===== src/rtl/lif_integrator.sv =====
// -----------------------------------------------------------------------------
// lif_integrator
//
// Leaky integrate-and-fire stage that sits after the plastic neuron. Each
// enabled cycle the signed upstream product is scaled down, added to a leaky
// membrane potential, and compared against a firing threshold. A crossing
// produces a one-cycle spike, resets the membrane and starts a refractory
// period. Over fixed windows of enabled cycles the stage counts its own spikes
// and the teacher's spikes and returns a scaled, saturated difference as
// feedback_error for the upstream learning port.
//
// Ports:
//   clk            rising-edge clock
//   rst_n          synchronous, active-low reset
//   enable         1 = advance state, 0 = freeze every register
//   in_valid       qualifier for in_data
//   in_data        signed 32-bit product from the upstream neuron
//   target_spike   teacher spike, sampled on every enabled cycle
//   spike_out      one-cycle spike pulse (registered)
//   membrane       signed membrane potential (registered)
//   refractory     high while the neuron is refractory
//   feedback_error signed 16-bit (target - actual) << ERR_SHIFT, saturated
//   error_valid    one-cycle qualifier for feedback_error
// -----------------------------------------------------------------------------
module lif_integrator #(
   parameter int IN_SHIFT       = 8,
   parameter int LEAK_SHIFT     = 4,
   parameter int THRESHOLD      = 1000,
   parameter int V_RESET        = 0,
   parameter int REFRACT_CYCLES = 4,
   parameter int WINDOW         = 64,
   parameter int ERR_SHIFT      = 4
) (
   input  logic        clk,
   input  logic        rst_n,
   input  logic        enable,
   input  logic        in_valid,
   input  logic [31:0] in_data,
   input  logic        target_spike,
   output logic        spike_out,
   output logic [31:0] membrane,
   output logic        refractory,
   output logic [15:0] feedback_error,
   output logic        error_valid
);

   typedef enum logic {
      INTEGRATE  = 1'b0,
      REFRACTORY = 1'b1
   } state_t;

   localparam int WIN_W = $clog2(WINDOW);
   localparam int RC_W  = $clog2(REFRACT_CYCLES + 1);

   // Two guard bits keep membrane - leak + add exact before clamping.
   localparam logic signed [33:0] THR   = 34'(THRESHOLD);
   localparam logic signed [33:0] FLOOR = -THR;
   localparam logic signed [33:0] CEIL  = 34'sh0_7FFF_FFFF;
   localparam logic        [31:0] V_RST = 32'(V_RESET);

   state_t            state;
   logic [RC_W-1:0]   refr_cnt;
   logic [WIN_W-1:0]  win_cnt;
   logic [7:0]        act_cnt;
   logic [7:0]        tgt_cnt;

   logic signed [33:0] mem_ext;
   logic signed [33:0] add_term;
   logic signed [33:0] v_raw;
   logic signed [33:0] v_clamped;
   logic               fire;
   logic               win_close;
   logic [7:0]         act_next;
   logic [7:0]         tgt_next;
   logic signed [31:0] diff;
   logic [15:0]        err_sat;

   // NOTE: every signal gets a default at the top of always_comb so no path
   // leaves it unassigned, which would otherwise infer a latch.
   always_comb begin
      mem_ext   = {{2{membrane[31]}}, membrane};
      add_term  = '0;
      if (in_valid) begin
         add_term = $signed({{2{in_data[31]}}, in_data}) >>> IN_SHIFT;
      end
      v_raw     = mem_ext - (mem_ext >>> LEAK_SHIFT) + add_term;

      v_clamped = v_raw;
      if (v_raw < FLOOR) begin
         v_clamped = FLOOR;
      end else if (v_raw > CEIL) begin
         v_clamped = CEIL;
      end

      // A spike decision only exists while integrating; the refractory
      // state discards the input entirely.
      fire      = (state == INTEGRATE) && (v_clamped >= THR);
      win_close = (win_cnt == WIN_W'(WINDOW - 1));

      // Counts include this cycle's events, saturating at 255.
      act_next  = act_cnt;
      if (fire && (act_cnt != 8'hFF)) begin
         act_next = act_cnt + 8'd1;
      end
      tgt_next  = tgt_cnt;
      if (target_spike && (tgt_cnt != 8'hFF)) begin
         tgt_next = tgt_cnt + 8'd1;
      end

      diff      = ($signed({24'd0, tgt_next}) - $signed({24'd0, act_next})) <<< ERR_SHIFT;
      err_sat   = diff[15:0];
      if (diff > 32'sd32767) begin
         err_sat = 16'h7FFF;
      end else if (diff < -32'sd32768) begin
         err_sat = 16'h8000;
      end
   end

   // NOTE: sequential state uses non-blocking assignments so every register
   // samples pre-edge values, independent of statement order.
   always_ff @(posedge clk) begin
      if (!rst_n) begin
         state          <= INTEGRATE;
         membrane       <= V_RST;
         refr_cnt       <= '0;
         win_cnt        <= '0;
         act_cnt        <= '0;
         tgt_cnt        <= '0;
         spike_out      <= 1'b0;
         refractory     <= 1'b0;
         feedback_error <= '0;
         error_valid    <= 1'b0;
      end else if (!enable) begin
         // Frozen: every register holds, only the pulses are squashed.
         spike_out   <= 1'b0;
         error_valid <= 1'b0;
      end else begin
         spike_out   <= 1'b0;
         error_valid <= 1'b0;

         // Window bookkeeping. The closing cycle's own events belong to the
         // closing window, so the counts restart from zero afterwards.
         if (win_close) begin
            win_cnt        <= '0;
            feedback_error <= err_sat;
            error_valid    <= 1'b1;
            act_cnt        <= '0;
            tgt_cnt        <= '0;
         end else begin
            win_cnt <= win_cnt + 1'b1;
            act_cnt <= act_next;
            tgt_cnt <= tgt_next;
         end

         case (state)
            INTEGRATE: begin
               if (fire) begin
                  membrane   <= V_RST;
                  spike_out  <= 1'b1;
                  state      <= REFRACTORY;
                  refractory <= 1'b1;
                  refr_cnt   <= RC_W'(REFRACT_CYCLES);
               end else begin
                  membrane <= v_clamped[31:0];
               end
            end
            REFRACTORY: begin
               // Membrane is pinned at V_RESET: no leak, no accumulation.
               membrane <= V_RST;
               if (refr_cnt == RC_W'(1)) begin
                  state      <= INTEGRATE;
                  refractory <= 1'b0;
                  refr_cnt   <= '0;
               end else begin
                  refr_cnt <= refr_cnt - 1'b1;
               end
            end
            default: begin
               state <= INTEGRATE;
            end
         endcase
      end
   end

endmodule


===== config.mk =====
export PLATFORM = ihp-sg13g2
export DESIGN_NAME = lif_integrator
export DESIGN_NICKNAME = d
export VERILOG_FILES = /design/src/rtl/lif_integrator.sv
export SDC_FILE = /design/constraint.sdc
export NUM_CORES = 1
export LEC_CHECK = 0
export BUFFER_PORTS_ARGS = -buffer_cell sg13g2_buf_1
export CAP_MARGIN = 10
export CORE_MARGIN = 20
export CORE_UTILIZATION = 49
export DETAILED_ROUTE_END_ITERATION = 12
export GPL_ROUTABILITY_DRIVEN = 0
export HOLD_SLACK_MARGIN = 0.08
export PLACE_DENSITY = 0.7
export SYNTH_ARGS = -nofsm -noshare
export SYNTH_HDL_FRONTEND = slang
export SYNTH_SLANG_ARGS = --single-unit

===== constraint.sdc =====
create_clock -name clk -period 7.24 [get_ports clk]
set_clock_uncertainty 0.05 [all_clocks]
set_input_delay 0.724 -clock clk [delete_from_list [all_inputs] [get_ports clk]]
set_output_delay 0.724 -clock clk [all_outputs]
set_load 0.01 [all_outputs]

===== ihp-sg13g2_excerpts/config.mk =====
# From ihp-sg13g2/config.mk (excerpt)
# A value set with ?= is a default, which the design's own settings replace.
export DONT_USE_CELLS += \
sg13g2_lgcp_1 \
sg13g2_sighold \
sg13g2_slgcp_1 \
sg13g2_dfrbp_2
export IO_PLACER_V ?= Metal2
export IO_PLACER_H ?= Metal3
export CORE_MARGIN ?= 17.5
export PLACE_DENSITY ?= 0.65
export MIN_ROUTING_LAYER    ?= Metal2
export MAX_ROUTING_LAYER    ?= Metal5

===== ihp-sg13g2_excerpts/tech.lef =====
# From ihp-sg13g2/lef/sg13g2_tech.lef (excerpt)
LAYER Metal2
  TYPE ROUTING ;
  DIRECTION VERTICAL ;
  PITCH 0.48 ;
  WIDTH 0.20 ;
END Metal2
LAYER Metal3
  TYPE ROUTING ;
  DIRECTION HORIZONTAL ;
  PITCH 0.42 ;
  WIDTH 0.20 ;
END Metal3
LAYER Metal4
  TYPE ROUTING ;
  DIRECTION VERTICAL ;
  PITCH 0.48 ;
  WIDTH 0.20 ;
END Metal4
LAYER Metal5
  TYPE ROUTING ;
  DIRECTION HORIZONTAL ;
  PITCH 0.42 ;
  WIDTH 0.20 ;
END Metal5
# From ihp-sg13g2/lef/sg13g2_stdcell.lef (excerpt)
SITE CoreSite
  CLASS CORE ;
  SIZE 0.48 BY 3.78 ;
END CoreSite

===== ihp-sg13g2_excerpts/setRC.tcl =====
# From ihp-sg13g2/setRC.tcl (excerpt)
# kohm/um and pF/um, for estimates until the routed wires are extracted.
set_layer_rc -layer Metal2 -resistance 2.53519E-03 -capacitance 1.69121E-04
set_layer_rc -layer Metal3 -resistance 1.54329E-03 -capacitance 1.82832E-04
set_layer_rc -layer Metal4 -resistance 6.31424E-04 -capacitance 1.66454E-04
set_layer_rc -layer Metal5 -resistance 6.84051E-04 -capacitance 8.57431E-05
set_wire_rc -signal -resistance 2.07259E-03 -capacitance 1.73072E-04
set_wire_rc -clock -resistance 2.48603E-03 -capacitance 1.44812E-04

===== ihp-sg13g2_excerpts/cells.lib =====
/* Parts of the Liberty data used for synthesis and timing (excerpt, values as in the source).
   Cells: for some kinds of gate, the type with the most total area after synthesis (run 1). It also
   covers part of the worst setup path after layout (run 1). Delay tables are given for some arcs of
   that path, cut to the rows and columns near its slews and loads. Where several tables fit an
   arc's edges, the slowest sets its delay; tables that set no delay on this path are left out. The
   other tables are samples, cut to their first index points. Everything else is left out. */
/* ihp-sg13g2/lib/sg13g2_stdcell_typ_1p20V_25C.lib */
library (sg13g2_stdcell_typ_1p20V_25C) {
  delay_model : table_lookup;
  capacitive_load_unit (1,pf);
  leakage_power_unit : "1pW";
  time_unit : "1ns";
  voltage_unit : "1V";
  input_threshold_pct_fall : 50;
  input_threshold_pct_rise : 50;
  nom_temperature : 25;
  nom_voltage : 1.2;
  output_threshold_pct_fall : 50;
  output_threshold_pct_rise : 50;
  slew_lower_threshold_pct_fall : 20;
  slew_lower_threshold_pct_rise : 20;
  slew_upper_threshold_pct_fall : 80;
  slew_upper_threshold_pct_rise : 80;
  operating_conditions (sg13g2_stdcell_typ_1p20V_25C) {
    process : 1;
    temperature : 25;
    voltage : 1.2;
  }
  power_lut_template (POWER_7x7ds1) {
    variable_1 : input_transition_time;
    variable_2 : total_output_net_capacitance;
  }
  lu_table_template (TIMING_DELAY_7x7ds1) {
    variable_1 : input_net_transition;
    variable_2 : total_output_net_capacitance;
  }
  power_lut_template (passive_POWER_7x1ds1) {
    variable_1 : input_transition_time;
  }
  cell (sg13g2_a21o_2) {
    area : 14.5152;
    pin (X) {
      direction : "output";
      function : "((A1*A2)+B1)";
      timing () {
        related_pin : "A1";
        timing_sense : positive_unate;
        timing_type : combinational;
        when : "!B1";
        cell_rise (TIMING_DELAY_7x7ds1) {
          index_1 ("0.174, 0.3294");
          index_2 ("0.001, 0.0468, 0.078");
          values ( \
            "0.15128, 0.230672, 0.274911", \
            "0.191153, 0.274413, 0.318119" \
          );
        }
      }
    }
    pin (A1) {
      direction : "input";
      capacitance : 0.00289873;
      rise_capacitance : 0.00286464;
      fall_capacitance : 0.00293283;
    }
    pin (A2) {
      direction : "input";
      capacitance : 0.00289238;
      rise_capacitance : 0.00291945;
      fall_capacitance : 0.00286531;
    }
    pin (B1) {
      direction : "input";
      capacitance : 0.00274853;
      rise_capacitance : 0.00279527;
      fall_capacitance : 0.00270179;
    }
  }
  cell (sg13g2_and3_2) {
    area : 12.7008;
    pin (X) {
      direction : "output";
      function : "(A*B*C)";
      timing () {
        related_pin : "B";
        timing_sense : positive_unate;
        timing_type : combinational;
        cell_rise (TIMING_DELAY_7x7ds1) {
          index_1 ("0.0966, 0.174, 0.3294");
          index_2 ("0.001, 0.0468");
          values ( \
            "0.153584, 0.242931", \
            "0.179479, 0.270298", \
            "0.220003, 0.314374" \
          );
        }
      }
    }
    pin (A) {
      direction : "input";
      capacitance : 0.00255446;
      rise_capacitance : 0.00255073;
      fall_capacitance : 0.00255819;
    }
    pin (B) {
      direction : "input";
      capacitance : 0.00252396;
      rise_capacitance : 0.00257083;
      fall_capacitance : 0.00247709;
    }
    pin (C) {
      direction : "input";
      capacitance : 0.00252784;
      rise_capacitance : 0.00258596;
      fall_capacitance : 0.00246972;
    }
  }
  cell (sg13g2_dfrbpq_1) {
    area : 48.9888;
    cell_leakage_power : 510.516;
    pin (Q) {
      direction : "output";
      function : "IQ";
    }
    pin (CLK) {
      direction : "input";
      capacitance : 0.00276968;
      rise_capacitance : 0.00296935;
      fall_capacitance : 0.00253673;
      internal_power () {
        rise_power (passive_POWER_7x1ds1) {
          index_1 ("0.0186, 0.0966, 0.174");
          values ( \
            "0.0110468, 0.0106605, 0.0106869" \
          );
        }
      }
    }
    pin (D) {
      direction : "input";
      capacitance : 0.00141962;
      rise_capacitance : 0.00140953;
      fall_capacitance : 0.00142972;
    }
    pin (RESET_B) {
      direction : "input";
      capacitance : 0.00508666;
      rise_capacitance : 0.00509659;
      fall_capacitance : 0.00507838;
    }
    ff (IQ,IQN) {
      clear : "RESET_B'";
      clocked_on : "CLK";
      next_state : "D";
    }
  }
  cell (sg13g2_nand2_2) {
    area : 10.8864;
    pin (Y) {
      direction : "output";
      function : "!(A*B)";
      timing () {
        related_pin : "A";
        timing_sense : negative_unate;
        timing_type : combinational;
        cell_fall (TIMING_DELAY_7x7ds1) {
          index_1 ("0.0186, 0.0966, 0.174");
          index_2 ("0.001, 0.0468");
          values ( \
            "0.027759, 0.128487", \
            "0.0486642, 0.169885", \
            "0.0604594, 0.205843" \
          );
        }
      }
    }
    pin (A) {
      direction : "input";
      capacitance : 0.00559162;
      rise_capacitance : 0.00568422;
      fall_capacitance : 0.00549903;
    }
    pin (B) {
      direction : "input";
      capacitance : 0.00571313;
      rise_capacitance : 0.00595231;
      fall_capacitance : 0.00547395;
    }
  }
  cell (sg13g2_nor2_1) {
    area : 7.2576;
    cell_leakage_power : 82.9235;
    pin (Y) {
      direction : "output";
      function : "!(A+B)";
    }
    pin (A) {
      direction : "input";
      capacitance : 0.00304068;
      rise_capacitance : 0.00301218;
      fall_capacitance : 0.00306918;
    }
    pin (B) {
      direction : "input";
      capacitance : 0.00291906;
      rise_capacitance : 0.00299277;
      fall_capacitance : 0.00284534;
    }
  }
  cell (sg13g2_nor4_2) {
    area : 21.7728;
    pin (Y) {
      direction : "output";
      function : "!(A+B+C+D)";
      timing () {
        related_pin : "C";
        timing_sense : negative_unate;
        timing_type : combinational;
        cell_rise (TIMING_DELAY_7x7ds1) {
          index_1 ("0.0186, 0.0966");
          index_2 ("0.001, 0.0468, 0.078");
          values ( \
            "0.0914896, 0.366506, 0.550948", \
            "0.115165, 0.392629, 0.577629" \
          );
        }
      }
    }
    pin (A) {
      direction : "input";
      capacitance : 0.00575888;
      rise_capacitance : 0.00569235;
      fall_capacitance : 0.0058254;
    }
    pin (B) {
      direction : "input";
      capacitance : 0.00571716;
      rise_capacitance : 0.00569981;
      fall_capacitance : 0.0057345;
    }
    pin (C) {
      direction : "input";
      capacitance : 0.00567206;
      rise_capacitance : 0.00570015;
      fall_capacitance : 0.00564397;
    }
    pin (D) {
      direction : "input";
      capacitance : 0.00553397;
      rise_capacitance : 0.00571868;
      fall_capacitance : 0.00534926;
    }
  }
  cell (sg13g2_o21ai_1) {
    area : 9.072;
    cell_leakage_power : 126.64;
    pin (Y) {
      direction : "output";
      function : "!((A1+A2)*B1)";
      timing () {
        related_pin : "B1";
        timing_sense : negative_unate;
        timing_type : combinational;
        when : "(!A1 * A2)";
        cell_fall (TIMING_DELAY_7x7ds1) {
          index_1 ("0.3294, 0.6408");
          index_2 ("0.0234, 0.039");
          values ( \
            "0.250706, 0.332275", \
            "0.325776, 0.429484" \
          );
        }
      }
      internal_power () {
        related_pin : "B1";
        rise_power (POWER_7x7ds1) {
          index_1 ("0.0186, 0.0966");
          index_2 ("0.001, 0.0234");
          values ( \
            "0.00172614, 0.00224959", \
            "0.00156982, 0.00200902" \
          );
        }
      }
    }
    pin (A1) {
      direction : "input";
      capacitance : 0.00337155;
      rise_capacitance : 0.00346418;
      fall_capacitance : 0.00327892;
    }
    pin (A2) {
      direction : "input";
      capacitance : 0.0033406;
      rise_capacitance : 0.00352754;
      fall_capacitance : 0.00315366;
    }
    pin (B1) {
      direction : "input";
      capacitance : 0.00320963;
      rise_capacitance : 0.00329962;
      fall_capacitance : 0.00311964;
    }
  }
  cell (sg13g2_xnor2_1) {
    area : 14.5152;
    cell_leakage_power : 194.767;
    pin (Y) {
      direction : "output";
      function : "!(A^B)";
      timing () {
        related_pin : "A";
        timing_sense : positive_unate;
        timing_type : combinational;
        when : "B";
        cell_fall (TIMING_DELAY_7x7ds1) {
          index_1 ("0.0966, 0.174, 0.3294");
          index_2 ("0.001, 0.0234");
          values ( \
            "0.106734, 0.203694", \
            "0.130174, 0.227612", \
            "0.163839, 0.262362" \
          );
        }
      }
    }
    pin (A) {
      direction : "input";
      capacitance : 0.00562179;
      rise_capacitance : 0.00565498;
      fall_capacitance : 0.0055886;
    }
    pin (B) {
      direction : "input";
      capacitance : 0.00508831;
      rise_capacitance : 0.00510961;
      fall_capacitance : 0.00506701;
    }
  }
}

# Cells and area after synthesis (run 1), for the excerpt's cell types
# synth_cells_by_type
lib_cell,n,area_um2
dfrbpq_1,49,2400.5
o21ai_1,89,807.4
xnor2_1,54,783.8
nor2_1,85,616.9
nor4_2,3,65.3
nand2_2,2,21.8
a21o_2,1,14.5
and3_2,1,12.7
types not in the excerpt (39),714,7307.2
all cells,998,12030.0

# Slew, load and delay along the final worst setup path (run 1)
# With extracted wires. A load is pins plus wire; the timer also models wire resistance, so a delay can differ from the table's value at that load.
# layout_launch
path_kind,input to register
input_arrival_ns,0.7240
# layout_arcs
lib_cell,arc,edge_in_out,input_wire_delay_ns,input_slew_ns,fanout,load_cap_pF,arc_delay_ns
buf_1,A to X,rise to rise,0.0000,0.0001,2,0.0063,0.0574
buf_1,A to X,rise to rise,0.0001,0.0341,8,0.0305,0.1417
buf_1,A to X,rise to rise,0.0004,0.1301,4,0.0184,0.1436
nand2_2,A to Y,rise to fall,0.0002,0.0839,6,0.0279,0.1143
xnor2_1,A to Y,fall to fall,0.0002,0.1007,4,0.0222,0.1995
a221oi_1,B2 to Y,fall to rise,0.0001,0.1479,4,0.0237,0.3579
o21ai_1,B1 to Y,rise to fall,0.0002,0.3504,5,0.0329,0.3059
a221oi_1,A1 to Y,fall to rise,0.0009,0.2518,8,0.0452,0.5746
a22oi_1,B2 to Y,rise to fall,0.0013,0.6087,6,0.0258,0.3538
or3_1,B to X,fall to fall,0.0004,0.2760,2,0.0075,0.2211
a221oi_1,A1 to Y,fall to rise,0.0001,0.0503,2,0.0128,0.2244
and3_2,B to X,rise to rise,0.0002,0.2200,4,0.0182,0.2258
nand3_1,A to Y,rise to fall,0.0002,0.0642,4,0.0200,0.1797
o21ai_1,A1 to Y,fall to rise,0.0002,0.1951,2,0.0121,0.2035
nor4_2,C to Y,rise to fall,0.0001,0.1616,2,0.0133,0.0936
nor4_2,C to Y,fall to rise,0.0002,0.0607,5,0.0224,0.2329
nand2_1,B to Y,rise to fall,0.0004,0.2398,1,0.0040,0.1000
a221oi_1,A2 to Y,fall to rise,0.0000,0.0631,3,0.0167,0.2762
a21o_2,A1 to X,rise to rise,0.0002,0.2653,3,0.0155,0.2005
xnor2_1,A to Y,rise to rise,0.0001,0.0540,1,0.0047,0.0983
o21ai_1,A2 to Y,rise to fall,0.0000,0.0816,1,0.0017,0.0613
# layout_capture
arrival_ns,5.0957
required_ns,7.2477
path_slack_ns,2.1520

==> impl_metrics.csv, run 1 <==
group,metric,value,unit
place,dpl.hpwl,19.72,mm
clocking,root_buffer,"buf_8",
grt,grt_usage,8.328,%
sta,min_period,5.088,ns
sta,finalSetupTns,0,ns
power,p_int,0.5983,mW
yosys,synth_warnings,1,
finish,final_common_cell,"buf_1",
yosys,synth_top_cells_by_area,"dfrbpq_1 20%, o21ai_1 6.7%, xnor2_1 6.5%",
finish,final_area,12340,sq um
place,placed_area,12090,sq um
setup_path,end_kind,"flop",
place,port_buffers,75,
grt,top_usage_layer,"Metal2",
finish,finalNonFillerCells,1086,
clocking,cts_setup_buffers,0,
yosys,syn_avg_cell_area,12.06,sq um
sta,post-route-period-util,70.28,%
detailed_routing,drtIter0Drc,405,
clocking,cts_tree,"done",
setup_path,worstPathRequired,7.25,ns
clocking,cts_buffer_depth,2,
setup_path,critPathArrivalTime,5.10,ns
yosys,yosysTopAreaCellShare,19.95,%
grt,use_metal4,0,%
floorplan,dieHeight,196.7,microns
setup_path,setup.worst_path.class,"in2reg",
floorplan,dieArea,38690,sq um
power,p_per_area,71.17,nW/um^2
power,peakVddDrop,1827,uV
grt,grt_pass1_vias,6782,
clocking,ctsHoldBuffers,0,
power,clkPwrFrac,19.1,%
yosys,yosysTopAreaCell,"dfrbpq_1",
finish,areaGrowthSynthToFinish,2.563,%
finish,final_cell_mix,"136 x buf_1, 89 x o21ai_1, 85 x nor2_1",
setup_path,startpoint_type,"primary input",
place,post-place-cells,1070,
min_path,whs_path_depth,2,
detailed_routing,viasPerCell,6.219,
sta,worst_hold_slack,0.2288,ns
floorplan,die_w,196.7,microns
sta,worstMarginPinSlew,0.6414,ns
setup_path,reg2reg_from,"membrane[6]",
setup_path,r2r_slack,2.52,ns
yosys,ys_ff_latch,49,
detailed_routing,num_vias,6754,
min_path,hold_end,"feedback_error[10]",
floorplan,num_io_pins,88,
finish,layout.nets,1118,
grt,use_metal3,14.67,%
floorplan,start_util,50.85,%
detailed_routing,ant_nets,0,
yosys,seq_area_frac_synth,19.95,%
floorplan,core_area,23660,sq um
sta,hold_viol,0,
finish,multiInputGateArea,8047,sq um
yosys,ys.flop_type,"dfrbpq_1",
clocking,cts_buffers,9,
yosys,synthCells,998,
setup_path,rr_endpoint,"feedback_error[10]",
clocking,numClockSinks,49,
grt,overflow,0,
clocking,clk_pin_slew,0.03,ns
min_path,hold_start,"feedback_error[10]",
sta,clock.fmax,196.5,MHz
status,status,"completed",
sta,fanout_violations,0,
detailed_routing,wl_per_cell,22.26,microns
detailed_routing,routed_wl,24.18,mm
finish,fillCellCount,1478,
power,p_sw_share,31.78,%
power,seqPwrFrac,44.2,%
sta,finalSetupViolations,0,
grt,antenna_found_initial,0,
sta,rsz0062_at_grt,"false",
sta,slew_viol_final,0,
flow_run,drv_cap,0,
detailed_routing,drc,0,
finish,seqCellArea,2400,sq um
min_path,hp-class,"reg2reg",
floorplan,tap_cells,0,
yosys,synth_area,12030,sq um
power,p_leak,740.2,nW
grt,grt_pass1_wl,39.70,mm
power,p_switching,0.2791,mW
grt,grt_max_degree,9,
setup_path,cp_max_fo,8,
power,comb_power_share,36.7,%
finish,diodes,0,
detailed_routing,drt-pass1-iter-count,5,
floorplan,rows,40,
clocking,post_cts_resized,0,
finish,layout-drive-gt1-share,3.683,%
setup_path,rr_worst_depth,20,
yosys,ys_types,47,
clocking,h-tree-depth,3,
clocking,clk_latency,0.18,ns
grt,grt_use_metal2,19.09,%
power,p_total,0.8782,mW
sta,timing.slew.headroom,74.42,%
power groups by stage:
stage,Combinational (mW),Sequential (mW),Clock (mW)
after global routing,0.357,0.389,0.182
after CTS,0.319,0.388,0.173
after detailed placement,0.318,0.391,0
after floorplan,0.273,0.388,0
final,0.322,0.388,0.168
after global placement,0.313,0.391,0
worst max-delay path, stage by stage:
cell	delay, ns
buf_1	0.06
buf_1	0.14
buf_1	0.14
nand2_2	0.11
xnor2_1	0.20
a221oi_1	0.36
o21ai_1	0.31
a221oi_1	0.57
a22oi_1	0.35
or3_1	0.22
a221oi_1	0.22
and3_2	0.23
nand3_1	0.18
o21ai_1	0.20
nor4_2	0.09
nor4_2	0.23
nand2_1	0.10
a221oi_1	0.28
a21o_2	0.20
xnor2_1	0.10
o21ai_1	0.06
state kept, by name (all words and copies together) (netlist names):
| register | count |
|---|---|
| act_cnt | 8 |
| membrane | 11 |
| tgt_cnt | 8 |
| refr_cnt | 3 |
| state | 1 |
| spike_out | 1 |
| win_cnt | 6 |
| error_valid | 1 |
| refractory | 1 |
| feedback_error | 9 |
area by class of cell:
class / instances / share of cell area (%)
tie: 53 / 3.117
multi-input combinational: 789 / 65.21
timing repair buffer: 136 / 7.999
sequential: 49 / 19.45
clock buffer: 9 / 1.720
clock inverter: 7 / 0.3088
inverter: 43 / 2.191
through the flow:
| step | setup slack (ns) | util, % |
|---|---|---|
| 2_1_floorplan | 3.407 | - |
| 3_3_place_gp | 2.067 | 51.10 |
| 5_1_grt | 1.801 | 52.15 |
| 6_report | 2.152 | 52.15 |
| 3_5_place_dp | 2.038 | 51.10 |
| 4_1_cts | 2.229 | 52.15 |
synthesized netlist by cell type, types with 4 or more instances:
master and instances:
o21ai_1 89, nor2_1 85, nand2_1 83, buf_1 72, a21oi_1 66, xnor2_1 54, dfrbpq_1 49, and2_1 40
nor3_1 40, inv_1 38, nand3_1 37, nor2b_1 36, a22oi_1 33, a21o_1 28, a221oi_1 26, nand4_1 26
nand2b_1 24, buf_8 19, xor2_1 19, and3_1 16, buf_2 15, or2_1 15, nor4_1 12, and4_1 8
buf_4 7, mux2_1 7, nand3b_1 7, or3_1 7, mux2_2 5, nor3_2 5, or4_1 5, inv_2 4
cell families (layout without fill, tap and decap cells):
family,count (synthesis),count (layout),share of synthesized area [%]
simple gates,459,459,35.07
compound gates,245,245,21.12
buf+inv,158,195,13.05
xor+xnor,73,73,8.808
flops,49,49,19.95
mux,12,12,1.885
other cells,2,53,0.1207
worst max-delay path by stage:
stage	to	depth (start not counted)	start	slack (ns)
floorplan	feedback_error[10]	22	in_valid	3.41
global placement	feedback_error[10]	22	in_valid	2.07
detailed placement	feedback_error[10]	21	in_valid	2.04
CTS	feedback_error[10]	21	in_valid	2.23
global route	feedback_error[14]	21	in_valid	1.80
finish	feedback_error[10]	21	in_valid	2.15
per-layer routing:
layer | vias up | share of wire, % | routed length, microns
Metal1 | 3587 | - | -
Metal2 | 3029 | 48 | 11600
Metal3 | 138 | 49 | 11930
Metal4 | 0 | 2.7 | 645
Metal5 | - | 0 | 0
Note: power is estimated with default switching activity, not from simulation.
==> inputs of run 2 (changes only) <==
--- a/config.mk
+++ b/config.mk
@@ -5,6 +5,7 @@
 export SDC_FILE = /design/constraint.sdc
 export NUM_CORES = 1
 export LEC_CHECK = 0
+export ABC_AREA = 1
 export BUFFER_PORTS_ARGS = -buffer_cell sg13g2_buf_1
 export CAP_MARGIN = 10
 export CORE_MARGIN = 20
@@ -12,7 +13,7 @@
 export DETAILED_ROUTE_END_ITERATION = 12
 export GPL_ROUTABILITY_DRIVEN = 0
 export HOLD_SLACK_MARGIN = 0.08
-export PLACE_DENSITY = 0.7
+export PLACE_DENSITY = 0.76
 export SYNTH_ARGS = -nofsm -noshare
 export SYNTH_HDL_FRONTEND = slang
 export SYNTH_SLANG_ARGS = --single-unit
==> constraint.sdc (replaced) <==
create_clock -name clk -period 4.5 [get_ports clk]
set_clock_uncertainty 0.05 [all_clocks]
set_input_delay 0.45 -clock clk [delete_from_list [all_inputs] [get_ports clk]]
set_output_delay 0.45 -clock clk [all_outputs]
set_load 0.01 [all_outputs]
==> run 2 against run 1 <==
Net effect:
- largest cell class unchanged
- synthesized cell count down 32%
- sequential power up 61%
- register-to-register slack worse by 1.8 ns
- clock power up 5%
- highest routed layer is now Metal5
- synthesized area down 35%
==> impl_metrics.csv, run 2 <==
group,metric,value,unit
sta,finalSetupTns,0,ns
power,p_sw_share,29.58,%
grt,overflow,0,
setup_path,path_delay_family,"simple AND/OR/NAND/NOR gates",
finish,diodes,0,
setup_path,end_kind,"flop",
detailed_routing,drtIter0Drc,188,
clocking,h-tree-depth,3,
sta,worstMarginPinSlew,0.2693,ns
clocking,post_cts_resized,0,
min_path,hp-class,"reg2reg",
floorplan,dieArea,27700,sq um
sta,min_period,3.831,ns
yosys,post-synth-top-count-cell,"nand2_1",
yosys,syn_avg_cell_area,11.59,sq um
yosys,yosysTopAreaCell,"dfrbpq_1",
setup_path,rr_endpoint,"feedback_error[11]",
place,dpl.hpwl,12.31,mm
detailed_routing,wl_metal4,474,microns
setup_path,cp_max_fo,8,
floorplan,num_io_pins,88,
floorplan,rows,32,
grt,antenna_found_initial,0,
power,p_int,0.8315,mW
clocking,ctsHoldBuffers,0,
finish,layout-drive-gt1-share,7.566,%
finish,fillCellCount,888,
setup_path,cpPeakStageDelay,0.20,ns
setup_path,setup.worst_path.class,"in2reg",
finish,finalNonFillerCells,793,
floorplan,start_util,51.30,%
sta,fanout_violations,0,
finish,regMostFlops,"membrane",
yosys,synth_area,7833,sq um
setup_path,r2r_slack,0.75,ns
yosys,seq_area_frac_synth,30.65,%
clocking,root_buffer,"buf_4",
flow_run,drv_cap,0,
sta,finalSetupViolations,0,
clocking,clk_latency,0.23,ns
power,p_switching,0.3494,mW
yosys,synthCells,676,
sta,slew_viol_final,0,
clocking,numClockSinks,49,
detailed_routing,ant_nets,0,
clocking,cts_buffers,9,
status,status,"completed",
setup_path,crit_end,"feedback_error[11]",
sta,post-route-period-util,85.14,%
finish,layout.nets,825,
floorplan,core_area,15270,sq um
clocking,cts_buffer_depth,2,
setup_path,crit_buf_inv,3,
detailed_routing,routed-wl-metal3,6.445,mm
grt,grt_pass1_wl,24.30,mm
sta,rsz0062_at_grt,"false",
sta,hold_viol,0,
power,clkPwrFrac,15.0,%
power,comb_power_share,32.1,%
clocking,cts_setup_buffers,0,
setup_path,startpoint_type,"primary input",
finish,final_cell_mix,"140 x nand2_1, 100 x inv_1, 88 x buf_1",
setup_path,reg2reg_from,"membrane[17]",
floorplan,tap_cells,0,
clocking,cts_tree,"done",
sta,timing.slew.headroom,89.26,%
yosys,ys_ff_latch,49,
power,p_leak,443.6,nW
yosys,yosysTopAreaCellShare,30.65,%
detailed_routing,drc,0,
min_path,hold_start,"feedback_error[9]",
setup_path,worstPathRequired,4.57,ns
grt,grt_usage,7.211,%
setup_path,crit_start,"in_valid",
setup_path,worst_path_max_delay_cell,"nand3_1",
setup_path,critPathArrivalTime,3.90,ns
power,seqPwrFrac,52.9,%
detailed_routing,num_vias,4139,
finish,multiInputGateArea,4527,sq um
finish,largest_reg_flops,11,
yosys,synth_warnings,1,
place,port_buffers,75,
yosys,synth_common_cells,"140 x nand2_1, 93 x inv_1, 72 x nor2_1",
detailed_routing,routed_wl,14.48,mm
floorplan,dieHeight,166.4,microns
place,post-place-cells,777,
yosys,ys_types,29,
power,p_per_area,136.6,nW/um^2
finish,reg.largest.list,"membrane: 11 flops, feedback_error: 9 flops",
detailed_routing,drt-pass1-iter-count,4,
sta,clock.fmax,261.0,MHz
yosys,ys.flop_type,"dfrbpq_1",
floorplan,die_w,166.4,microns
setup_path,cpMostUsedCell,"nand2_2",
grt,grt_pass1_vias,4235,
detailed_routing,wl_per_cell,18.26,microns
detailed_routing,wl_metal2,7.535,mm
clocking,clk_pin_slew,0.05,ns
power,peakVddDrop,3592,uV
finish,areaGrowthSynthToFinish,10.42,%
yosys,synth_top_cells_by_area,"dfrbpq_1 31%, nand2_1 13%, xnor2_1 7.0%",
detailed_routing,viasPerCell,5.219,
finish,seqCellArea,2400,sq um
grt,grt_max_degree,9,
setup_path,crit_cells,46,
finish,final_common_cell,"nand2_1",
setup_path,rr_worst_depth,40,
run 2: changes by cell type after synthesis, moves of 28 or more:
| cell | delta |
|---|---|
| nand2_1 | +57 |
| inv_1 | +55 |
| and2_1 | -40 |
| buf_1 | -40 |
| o21ai_1 | -39 |
| nand2_2 | +37 |
| a22oi_1 | -32 |
| a21oi_1 | -28 |
| nor3_1 | -28 |
run 2: metal layers:
| layer | track usage, % | share of wire (%) |
|---|---|---|
| Metal2 | 17.86 | 52 |
| Metal3 | 11.67 | 45 |
| Metal4 | 0 | 3.3 |
| Metal5 | 0 | 0.15 |
run 2: cell families after synthesis:
family,after synthesis,share of synthesized area (%)
simple gates,341,36.21
buf+inv,134,11.37
compound gates,94,11.21
xor+xnor,56,10.38
flops,49,30.65
other cells,2,0.1853
run 2: cell type report:
class	instances	share of cell area, %
Sequential cell	49	27.75
Clock inverter	7	0.4405
Clock buffer	9	1.510
Timing Repair Buffer	89	7.489
Inverter	95	6.021
Tie cell	53	4.447
Multi-Input combinational cell	491	52.34
run 2: power by group through the flow:
stage          registers (mW)  logic (mW)  clock network (mW)
2_1_floorplan           0.632       0.306                   0
3_3_place_gp            0.632       0.362                   0
3_5_place_dp            0.634       0.375                   0
4_1_cts                 0.625       0.377               0.185
5_1_grt                 0.626       0.428               0.200
6_report                0.625       0.379               0.177
run 2: per-stage QoR:
step           instance area [sq um]  hold slack, ns  total power [mW]  worst slack (ns)  utilization (%)
2_1_floorplan                   8203          0.2218            0.9379             1.099                -
3_3_place_gp                    8481          0.2299            0.9945            0.6161            55.54
3_5_place_dp                    8481          0.2344             1.008            0.4786            55.54
4_1_cts                         8649          0.2495             1.188            0.7179            56.64
5_1_grt                         8649          0.2667             1.254            0.2824            56.64
6_report                        8649          0.2451             1.181            0.6688            56.64
run 2: how the worst min path moves through the flow:
stage                              endpoint  slack (ns)  depth (start not counted)
after global placement    feedback_error[8]        0.23                          2
after global routing      feedback_error[9]        0.27                          2
after floorplan                  win_cnt[5]        0.22                          2
after detailed placement  feedback_error[9]        0.23                          2
final                     feedback_error[9]        0.25                          2
after CTS                 feedback_error[9]        0.25                          2
run 2: worst min-delay path, delay by kind of cell (launching register included):
kind               cells  cell delay (ns)
AOI/OAI and AO/OA      1             0.04
DFF                    1             0.18
and+or+nand+nor        1             0.04
==> inputs of run 3 (changes only) <==
==> constraint.sdc (replaced) <==
create_clock -name clk -period 3.4 [get_ports clk]
set_clock_uncertainty 0.05 [all_clocks]
set_input_delay 0.34 -clock clk [delete_from_list [all_inputs] [get_ports clk]]
set_output_delay 0.34 -clock clk [all_outputs]
set_load 0.01 [all_outputs]
==> run 3 against run 2 <==
Net effect:
- the flow now finishes with violations (setup timing)
- global-route usage is 1.5 points higher
- critical path depth fell by 1
- largest power group unchanged
- largest cell class unchanged
- via count is 21% higher
- setup slack worse by 0.91 ns
- routed wire length rose by 24%
- non-clock buffer count rose by 158
- critical path type is now reg2reg
==> impl_metrics.csv, run 3 (synthesized netlist as in run 2, its figures left out) <==
group,metric,value,unit
clocking,cts_tree,"done",
grt,overflow,0,
finish,layout-drive-gt1-share,11.25,%
flow_run,drv_cap,0,
power,p_int,1.216,mW
finish,largest_reg_flops,11,
grt,grt_usage,8.721,%
setup_path,cpMostUsedCell,"buf_1",
sta,clock.fmax,274.9,MHz
detailed_routing,drtIter0Drc,315,
finish,reg.largest.list,"membrane: 11 flops, feedback_error: 9 flops",
grt,grt_max_degree,9,
sta,hold_viol,0,
detailed_routing,routed_wl,17.95,mm
sta,fanout_violations,0,
min_path,hold_start,"feedback_error[6]",
detailed_routing,wl_per_cell,18.87,microns
floorplan,die_w,166.4,microns
sta,post-route-period-util,107.0,%
setup_path,rr_worst_depth,45,
finish,final_area,9970,sq um
finish,final_common_cell,"buf_1",
clocking,clk_latency,0.24,ns
clocking,cts_buffers,9,
sta,setup_ws,-0.2383,ns
floorplan,dieHeight,166.4,microns
clocking,h-tree-depth,3,
setup_path,setup.worst_path.class,"reg2reg",
finish,final_util,65.29,%
place,port_buffers,75,
detailed_routing,drc,0,
detailed_routing,wl_metal4,1.074,mm
sta,worstMarginPinSlew,0.2936,ns
power,p_leak,379.8,nW
setup_path,path_delay_family,"buffers and inverters",
setup_path,worstPathRequired,3.45,ns
power,clkPwrFrac,13.7,%
floorplan,core_area,15270,sq um
power,p_switching,0.5480,mW
setup_path,rr_endpoint,"membrane[1]",
finish,areaGrowthSynthToFinish,27.29,%
min_path,hold_end,"feedback_error[6]",
min_path,whs_path_depth,2,
power,p_total,1.765,mW
power,p_per_area,177.0,nW/um^2
floorplan,rows,32,
sta,finalSetupViolations,6,
grt,antenna_found_initial,0,
setup_path,end_kind,"flop",
finish,diodes,0,
clocking,root_buffer,"buf_4",
setup_path,startpoint_type,"flop",
power,seqPwrFrac,46.9,%
finish,fillCellCount,804,
setup_path,r2r_slack,-0.24,ns
setup_path,cp_max_fo,5,
grt,grt_pass1_vias,4983,
floorplan,dieArea,27700,sq um
status,violations,"setup timing",
detailed_routing,drt-pass1-iter-count,4,
min_path,hp-class,"reg2reg",
grt,grt_pass1_wl,29.30,mm
setup_path,cpPeakStageDelay,0.22,ns
detailed_routing,viasPerCell,5.272,
finish,final_cell_mix,"232 x buf_1, 126 x nand2_1, 95 x inv_1",
clocking,numClockSinks,49,
finish,regMostFlops,"membrane",
clocking,clk_pin_slew,0.05,ns
setup_path,crit_buf_inv,38,
clocking,ctsHoldBuffers,0,
floorplan,num_io_pins,88,
sta,timing.slew.headroom,88.29,%
setup_path,critPathArrivalTime,3.69,ns
detailed_routing,num_vias,5014,
floorplan,start_util,51.30,%
detailed_routing,routed-wl-metal3,7.512,mm
sta,slew_viol_final,0,
detailed_routing,ant_nets,0,
power,p_sw_share,31.05,%
floorplan,tap_cells,0,
status,status,"finished with violations",
detailed_routing,top_layer_used,"Metal5",
power,comb_power_share,39.4,%
clocking,cts_buffer_depth,2,
setup_path,worst_path_max_delay_cell,"dfrbpq_2",
detailed_routing,wl_metal2,9.324,mm
sta,finalSetupTns,-0.7502,ns
place,placed_area,9150,sq um
sta,min_period,3.638,ns
place,dpl.hpwl,13.59,mm
setup_path,reg2reg_from,"membrane[5]",
sta,rsz0062_at_grt,"true",
finish,layout.nets,983,
power,peakVddDrop,8460,uV
[run 3: worst max-delay path by stage]
stage	start	to	slack, ns	cells after the start
2_1_floorplan	membrane[17]	feedback_error[11]	0.08	38
3_3_place_gp	in_valid	feedback_error[11]	-0.12	49
3_5_place_dp	in_valid	feedback_error[14]	-0.33	46
4_1_cts	membrane[2]	feedback_error[14]	0.01	46
5_1_grt	membrane[5]	feedback_error[14]	-0.52	43
6_report	membrane[5]	membrane[1]	-0.24	45
[run 3: through the flow]
stage	hold WS, ns	worst slack [ns]	std cells
4_1_cts	0.2508	0.01338	939
3_3_place_gp	0.2279	-0.1210	869
6_report	0.2461	-0.2383	951
3_5_place_dp	0.2358	-0.3334	869
2_1_floorplan	0.2218	0.07588	727
5_1_grt	0.2684	-0.5150	951
[run 3: area by class of cell]
cell class	count	area (sq um)	share of cell area, %
multi-input cells	491	4612	46.26
clock buffers	9	130.6	1.310
tie cells	53	384.7	3.858
repair buffers	247	1863	18.69
inverters	95	529.8	5.314
clock inverters	7	38.10	0.3822
flip-flops and latches	49	2411	24.19
[run 3: timing repair]
action | in CTS | in global routing
setup buffers | 54 | 74
pin swaps | 7 | 27
endpoints found under the setup margin | 3 | 22
resized for setup | 13 | 34
[run 3: power by group through the flow]
stage / clock [mW] / sequential [mW] / combinational [mW]
after global routing: 0.274 / 0.829 / 0.765
after detailed placement: 0 / 0.838 / 0.601
final: 0.242 / 0.828 / 0.695
after global placement: 0 / 0.837 / 0.577
after CTS: 0.248 / 0.827 / 0.637
after floorplan: 0 / 0.836 / 0.405
[run 3: worst min-delay path, stage by stage, from the launching register on]
cell      delay (ns)
dfrbpq_1        0.19
nand2_1         0.04
o21ai_1         0.04
[run 3: layer usage]
layer   global-route usage (%)  vias to the layer above
Metal5                       0                        -
Metal4                  0.5663                        5
Metal3                   12.68                      177
Metal2                   22.91                     2210
Metal1                       -                     2622
